## src/rtl/seq_magnitude_comparator_if.sv

```systemverilog
// rtl/seq_magnitude_comparator_if.sv - Operand/result handshake bundle for seq_magnitude_comparator
interface seq_magnitude_comparator_if #(
    parameter int WIDTH = 8
);
    logic             in_valid;
    logic             in_ready;
    logic [WIDTH-1:0] a;
    logic [WIDTH-1:0] b;
    logic             signed_mode;
    logic             out_valid;
    logic             out_ready;
    logic             eq;
    logic             lt;
    logic             gt;

    modport master (
        output in_valid, a, b, signed_mode, out_ready,
        input  in_ready, out_valid, eq, lt, gt
    );

    modport slave (
        input  in_valid, a, b, signed_mode, out_ready,
        output in_ready, out_valid, eq, lt, gt
    );
endinterface

```

## src/rtl/seq_magnitude_comparator.sv

```systemverilog
// rtl/seq_magnitude_comparator.sv - Multi-cycle sliced eq/lt/gt comparator, MSB slice first (option macro: CMP_EARLY_EXIT_EN)
module seq_magnitude_comparator #(
    parameter int WIDTH = 8,
    parameter int SLICE = 4
) (
    input  logic                        clk,
    input  logic                        rst_n,
    seq_magnitude_comparator_if.slave   bus
);
    localparam int NSLICE = WIDTH / SLICE;
    localparam int IDXW   = (NSLICE > 1) ? $clog2(NSLICE) : 1;
    localparam logic [IDXW-1:0] TOP_IDX = IDXW'(NSLICE - 1);

    typedef enum logic [1:0] {
        IDLE = 2'd0,
        CMP  = 2'd1,
        DONE = 2'd2
    } state_t;

    state_t           state_q, state_d;
    logic [WIDTH-1:0] a_q, a_d;
    logic [WIDTH-1:0] b_q, b_d;
    logic             signed_q, signed_d;
    logic [IDXW-1:0]  idx_q, idx_d;
    logic             eq_q, eq_d;
    logic             lt_q, lt_d;
    logic             gt_q, gt_d;
`ifndef CMP_EARLY_EXIT_EN
    // Sticky decision from the most significant differing slice; kept apart
    // from eq/lt/gt so the outputs stay zero until the walk completes.
    logic             decided_q, decided_d;
    logic             dlt_q, dlt_d;
    logic             dgt_q, dgt_d;
`endif
    logic [SLICE-1:0] sa, sb;
    logic             accept;

    assign bus.in_ready  = (state_q == IDLE) && rst_n;
    assign bus.out_valid = (state_q == DONE);
    assign bus.eq        = eq_q;
    assign bus.lt        = lt_q;
    assign bus.gt        = gt_q;
    assign accept        = bus.in_valid && bus.in_ready;

    // Current slice pair; the top slice's MSB is flipped for signed compares
    // so an unsigned compare of the slices orders two's-complement values.
    always_comb begin
        sa = a_q[int'(idx_q) * SLICE +: SLICE];
        sb = b_q[int'(idx_q) * SLICE +: SLICE];
        if (signed_q && (idx_q == TOP_IDX)) begin
            sa[SLICE-1] = ~sa[SLICE-1];
            sb[SLICE-1] = ~sb[SLICE-1];
        end
    end

    // Next-state and datapath update for IDLE/CMP/DONE.
    always_comb begin
        state_d  = state_q;
        a_d      = a_q;
        b_d      = b_q;
        signed_d = signed_q;
        idx_d    = idx_q;
        eq_d     = eq_q;
        lt_d     = lt_q;
        gt_d     = gt_q;
`ifndef CMP_EARLY_EXIT_EN
        decided_d = decided_q;
        dlt_d     = dlt_q;
        dgt_d     = dgt_q;
`endif
        case (state_q)
            IDLE: begin
                if (accept) begin
                    a_d      = bus.a;
                    b_d      = bus.b;
                    signed_d = bus.signed_mode;
                    idx_d    = TOP_IDX;
`ifndef CMP_EARLY_EXIT_EN
                    decided_d = 1'b0;
                    dlt_d     = 1'b0;
                    dgt_d     = 1'b0;
`endif
                    state_d  = CMP;
                end
            end
            CMP: begin
`ifdef CMP_EARLY_EXIT_EN
                if (sa != sb) begin
                    gt_d    = (sa > sb);
                    lt_d    = (sa < sb);
                    eq_d    = 1'b0;
                    state_d = DONE;
                end else if (idx_q == '0) begin
                    eq_d    = 1'b1;
                    lt_d    = 1'b0;
                    gt_d    = 1'b0;
                    state_d = DONE;
                end else begin
                    idx_d = idx_q - IDXW'(1);
                end
`else
                if (!decided_q && (sa != sb)) begin
                    decided_d = 1'b1;
                    dlt_d     = (sa < sb);
                    dgt_d     = (sa > sb);
                end
                if (idx_q == '0) begin
                    eq_d    = !decided_d;
                    lt_d    = dlt_d;
                    gt_d    = dgt_d;
                    state_d = DONE;
                end else begin
                    idx_d = idx_q - IDXW'(1);
                end
`endif
            end
            DONE: begin
                if (bus.out_ready) begin
                    eq_d    = 1'b0;
                    lt_d    = 1'b0;
                    gt_d    = 1'b0;
                    state_d = IDLE;
                end
            end
            default: begin
                state_d = IDLE;
            end
        endcase
    end

    // State and datapath registers; reset discards any compare in flight.
    always_ff @(posedge clk) begin
        if (!rst_n) begin
            state_q  <= IDLE;
            a_q      <= '0;
            b_q      <= '0;
            signed_q <= 1'b0;
            idx_q    <= '0;
            eq_q     <= 1'b0;
            lt_q     <= 1'b0;
            gt_q     <= 1'b0;
`ifndef CMP_EARLY_EXIT_EN
            decided_q <= 1'b0;
            dlt_q     <= 1'b0;
            dgt_q     <= 1'b0;
`endif
        end else begin
            state_q  <= state_d;
            a_q      <= a_d;
            b_q      <= b_d;
            signed_q <= signed_d;
            idx_q    <= idx_d;
            eq_q     <= eq_d;
            lt_q     <= lt_d;
            gt_q     <= gt_d;
`ifndef CMP_EARLY_EXIT_EN
            decided_q <= decided_d;
            dlt_q     <= dlt_d;
            dgt_q     <= dgt_d;
`endif
        end
    end
endmodule

```

## src/flat_wrapper.sv

```systemverilog
// flat-port wrapper written by rule: the top's interface ports become plain ports
module seq_magnitude_comparator_flat 
#(
    parameter int WIDTH = 8,
    parameter int SLICE = 4
)
  (clk, rst_n, bus_in_valid, bus_a, bus_b, bus_signed_mode, bus_out_ready, bus_in_ready, bus_out_valid, bus_eq, bus_lt, bus_gt);
  seq_magnitude_comparator_if #(.WIDTH(WIDTH)) bus_i ();
  input  logic clk;
  input  logic rst_n;
  input wire logic [$bits(bus_i.in_valid)-1:0] bus_in_valid;
  input wire logic [$bits(bus_i.a)-1:0] bus_a;
  input wire logic [$bits(bus_i.b)-1:0] bus_b;
  input wire logic [$bits(bus_i.signed_mode)-1:0] bus_signed_mode;
  input wire logic [$bits(bus_i.out_ready)-1:0] bus_out_ready;
  output wire logic [$bits(bus_i.in_ready)-1:0] bus_in_ready;
  output wire logic [$bits(bus_i.out_valid)-1:0] bus_out_valid;
  output wire logic [$bits(bus_i.eq)-1:0] bus_eq;
  output wire logic [$bits(bus_i.lt)-1:0] bus_lt;
  output wire logic [$bits(bus_i.gt)-1:0] bus_gt;
  assign bus_i.in_valid = bus_in_valid;
  assign bus_i.a = bus_a;
  assign bus_i.b = bus_b;
  assign bus_i.signed_mode = bus_signed_mode;
  assign bus_i.out_ready = bus_out_ready;
  assign bus_in_ready = bus_i.in_ready;
  assign bus_out_valid = bus_i.out_valid;
  assign bus_eq = bus_i.eq;
  assign bus_lt = bus_i.lt;
  assign bus_gt = bus_i.gt;
  seq_magnitude_comparator #(.WIDTH(WIDTH), .SLICE(SLICE)) u_core (.clk(clk), .rst_n(rst_n), .bus(bus_i));
endmodule
```

## config.mk

```make
export PLATFORM = ihp-sg13g2
export DESIGN_NAME = seq_magnitude_comparator_flat
export DESIGN_NICKNAME = d
export VERILOG_FILES = /design/src/rtl/seq_magnitude_comparator_if.sv /design/src/rtl/seq_magnitude_comparator.sv /design/src/flat_wrapper.sv
export SDC_FILE = /design/constraint.sdc
export NUM_CORES = 1
export LEC_CHECK = 0
export BUFFER_PORTS_ARGS = -buffer_cell sg13g2_buf_4
export CORE_AREA = 25 25 94 97
export DETAILED_ROUTE_END_ITERATION = 16
export DIE_AREA = 0 0 119 122
export MAX_ROUTING_LAYER = Metal4
export PLACE_DENSITY_LB_ADDON = 0.3
export SLEW_MARGIN = 5
export SYNTH_ARGS = -nofsm -noshare
export SYNTH_HDL_FRONTEND = slang
export SYNTH_SLANG_ARGS = --single-unit
```

## constraint.sdc

```tcl
create_clock -name clk -period 1.4 [get_ports clk]
set_input_delay 0.14 -clock clk [delete_from_list [all_inputs] [get_ports clk]]
set_output_delay 0.14 -clock clk [all_outputs]
set_load 0.005 [all_outputs]
```

==> results.yml <==
pwr:
  pwr-share-comb_pct: 14.9
  power.density_nw_per_um2: 485
  swShare_pct: 19.2
  p_int_mw: 1.26
  ir_drop_mv: 3.38
  net-switching-power_uw: 300
  pwr-share-seq_pct: 70.5
  power_leakage_nw: 103
  clock_power_share_pct: 14.6
final_layout:
  fin_nets: 252
  utilization_pct: 69.4
  layout-drive-gt1-share_pct: 15.6
  antenna_cells: 0
  area_growth_pct: 25.4
global_route:
  grt_pass1_vias: 1285
  grt_use_metal3_pct: 6.41
  top_usage_layer: "Metal2"
  grt_pass1_wl_um: 7680
  gr-usage-metal4_pct: 0.134
  grt_use_metal2_pct: 13.9
  grtUsageTotal_pct: 6.77
  antenna_found_initial: 0
  overflow: 0
  grt_start_max_net_pins: 9
sta:
  drv_fanout: 0
  tightest_slew_ns: 0.258
  setup_tns_ns: 0
  setup_viol: 0
  max_freq_mhz: 847
  finalHoldViolations: 0
  skew_ns: 0.00363
  slew_headroom_pct: 89.7
  rsz0062_at_grt: "false"
  finalCriticalPeriod_ns: 1.18
  fin_crit_sh_pct: 84.4
  maxSlewViolCount: 0
worst_hold_path:
  worstHoldStart: "bus_a[5]"
  min_path_cells: 3
  hold_path_class: "input pin to flop"
  hold_end: "u_core.a_q[5]$_SDFFE_PN0P_"
floorplanning:
  die_x_um: 119
  die_h_um: 122
  ios: 26
  start_util_pct: 55.4
  rows: 18
  num_tap_cells: 0
  die_area_um2: 14500
  core-area_um2: 4640
worst_setup_path:
  criticalPathCategory: "flop to flop"
  worstPathArrival_ns: 1.26
  rrSetupSlack_ns: 0.22
  startpoint_type: "flop"
  rr_worst_depth: 6
  worstReg2RegStart: "u_core.b_q[1]$_SDFFE_PN0P_"
  crit_path_end_kind: "flop"
  cp_max_fo: 6
  required_ns: 1.48
  regToRegEndpoint: "u_core.dlt_q$_SDFFE_PN0P_"
synthesis:
  avgSynthCellArea_um2: 15.2
  synth_area_um2: 2570
  synth_seq_cells: 26
  yosys.area.top_type: "dfrbpq_1"
  synth_top_area_share_pct: 49.6
  ys_types: 27
  seq_area_frac_synth_pct: 49.6
  synthCells: 169
  synth_warnings: 1
  synth_area_leaders: "dfrbpq_1 50%, o21ai_1 8.5%, nand3_1 7.8%"
clock_network:
  cts_sinks: 26
  clockRootBuffer: "buf_2"
  clockBufferDepth: 2
  cts_resized: 0
  tritoncts: "done"
  clk_latency_ns: 0.20
  path_clk_slew_ns: 0.07
  cts_setup_buffers: 0
  numCtsBuffers: 5
  postCtsHoldBufs: 0
  htree_levels: 2
flow_run:
  max_cap_violations: 0
routing:
  wl_per_cell_um: 20.0
  drc_errors: 0
  drt-initial-drc-count: 84
  num_vias: 1237
  wl_um: 4610
  postRouteAntennaNets: 0
  first_pass_iters: 5
  routed_via_density: 5.35
placed_design:
  place.gp.congestion: 0.587
  dp_hpwl_um: 3840
  portBuffers: 25
outcome:
  outcome: "finished, final reports clean"
==> power groups by stage <==
stage	clock network, mW	logic (mW)	registers [mW]
after floorplan	0	0.152	1.11
after global placement	0	0.222	1.12
after detailed placement	0	0.231	1.12
after CTS	0.239	0.232	1.10
after global routing	0.270	0.260	1.10
final	0.228	0.233	1.10
==> registers in the layout (all words and copies together) (netlist names) <==
register	count
u_core.bus.lt	1
u_core.decided_q	1
u_core.state_q	2
u_core.bus.eq	1
u_core.idx_q	1
u_core.signed_q	1
u_core.a_q	8
u_core.dlt_q	1
u_core.b_q	8
u_core.bus.gt	1
u_core.dgt_q	1
==> worst max path at each step <==
stage	slack, ns	cells after the start	endpoint	startpoint
floorplan	0.34	6	u_core.dgt_q$_SDFFE_PN0P_	u_core.a_q[0]$_SDFFE_PN0P_
detailed placement	0.24	6	u_core.dlt_q$_SDFFE_PN0P_	u_core.b_q[1]$_SDFFE_PN0P_
global placement	0.29	6	u_core.dlt_q$_SDFFE_PN0P_	u_core.a_q[0]$_SDFFE_PN0P_
finish	0.22	6	u_core.dlt_q$_SDFFE_PN0P_	u_core.b_q[1]$_SDFFE_PN0P_
global route	0.12	6	u_core.bus.gt$_SDFFE_PN0P_	u_core.state_q[0]$_SDFFE_PN0P_
CTS	0.22	6	u_core.dlt_q$_SDFFE_PN0P_	u_core.b_q[1]$_SDFFE_PN0P_
==> logic make-up after synthesis <==
family                    synth area share, %
muxes                                   0.706
buffers and inverters                    6.36
DFF                                      49.6
AOI/OAI and AO/OA                        14.8
xor gates and xnor gates                 3.39
and+or+nand+nor                          24.9
other                                   0.283
==> layout make-up <==
type                       instances  area (um2)
sequential                        26        1270
timing repair buffer              36         457
clock inverter                     2        10.9
tie                               26         189
clock buffer                       5        45.4
multi-input combinational        114        1120
inverter                          22         120
fill                             241        1420
==> critical path, stage by stage (launching register included) <==
cell and delay, ns:
dfrbpq_1 0.22, xor2_1 0.11, or4_1 0.19, a22oi_1 0.23
nor3_2 0.11, or2_1 0.13, a21oi_2 0.07
==> stage by stage <==
step / hold WS, ns / area [um2] / cells / setup slack, ns / total power [mW]
finish: 0.0984 / 3220 / 231 / 0.219 / 1.56
global route: 0.0707 / 3220 / 231 / 0.118 / 1.63
floorplan: 0.238 / 2750 / 194 / 0.342 / 1.26
global placement: 0.289 / 3160 / 224 / 0.294 / 1.34
detailed placement: 0.302 / 3160 / 224 / 0.245 / 1.35
CTS: 0.0837 / 3220 / 231 / 0.219 / 1.57
==> Yosys cell counts, drive strengths merged <==
cell     n
dfrbpq  26
o21ai   24
inv     22
nand3   22
nand2b  11
nor2b   10
a21oi    9
buf      6
nor2     6
a22oi    5
nor3     4
nand3b   3
or2      3
xnor2    3
xor2     3
and2     2
nand2    2
or3      2
a221oi   1
and3     1
mux2     1
nand4    1
or4      1
tiehi    1
==> metal layers <==
| layer | up-vias | wire length (um) | share of wire (%) |
|---|---|---|---|
| Metal1 | 689 | - | - |
| Metal2 | 518 | 2730 | 59 |
| Metal3 | 30 | 1720 | 37 |
| Metal4 | 0 | 161 | 3.5 |
| Metal5 | - | 0 | 0 |
==> placed cells by master (no fill, tap or decap), drive strengths merged, types with 4 or more instances in the layout <==
cell type	Yosys	routed
a21oi	9	9
a22oi	5	5
buf	6	41
dfrbpq	26	26
inv	22	24
nand2b	11	11
nand3	22	22
nor2	6	6
nor2b	10	10
nor3	4	4
o21ai	24	24
tiehi	1	26
No activity file was read; power rests on OpenSTA's default activity.
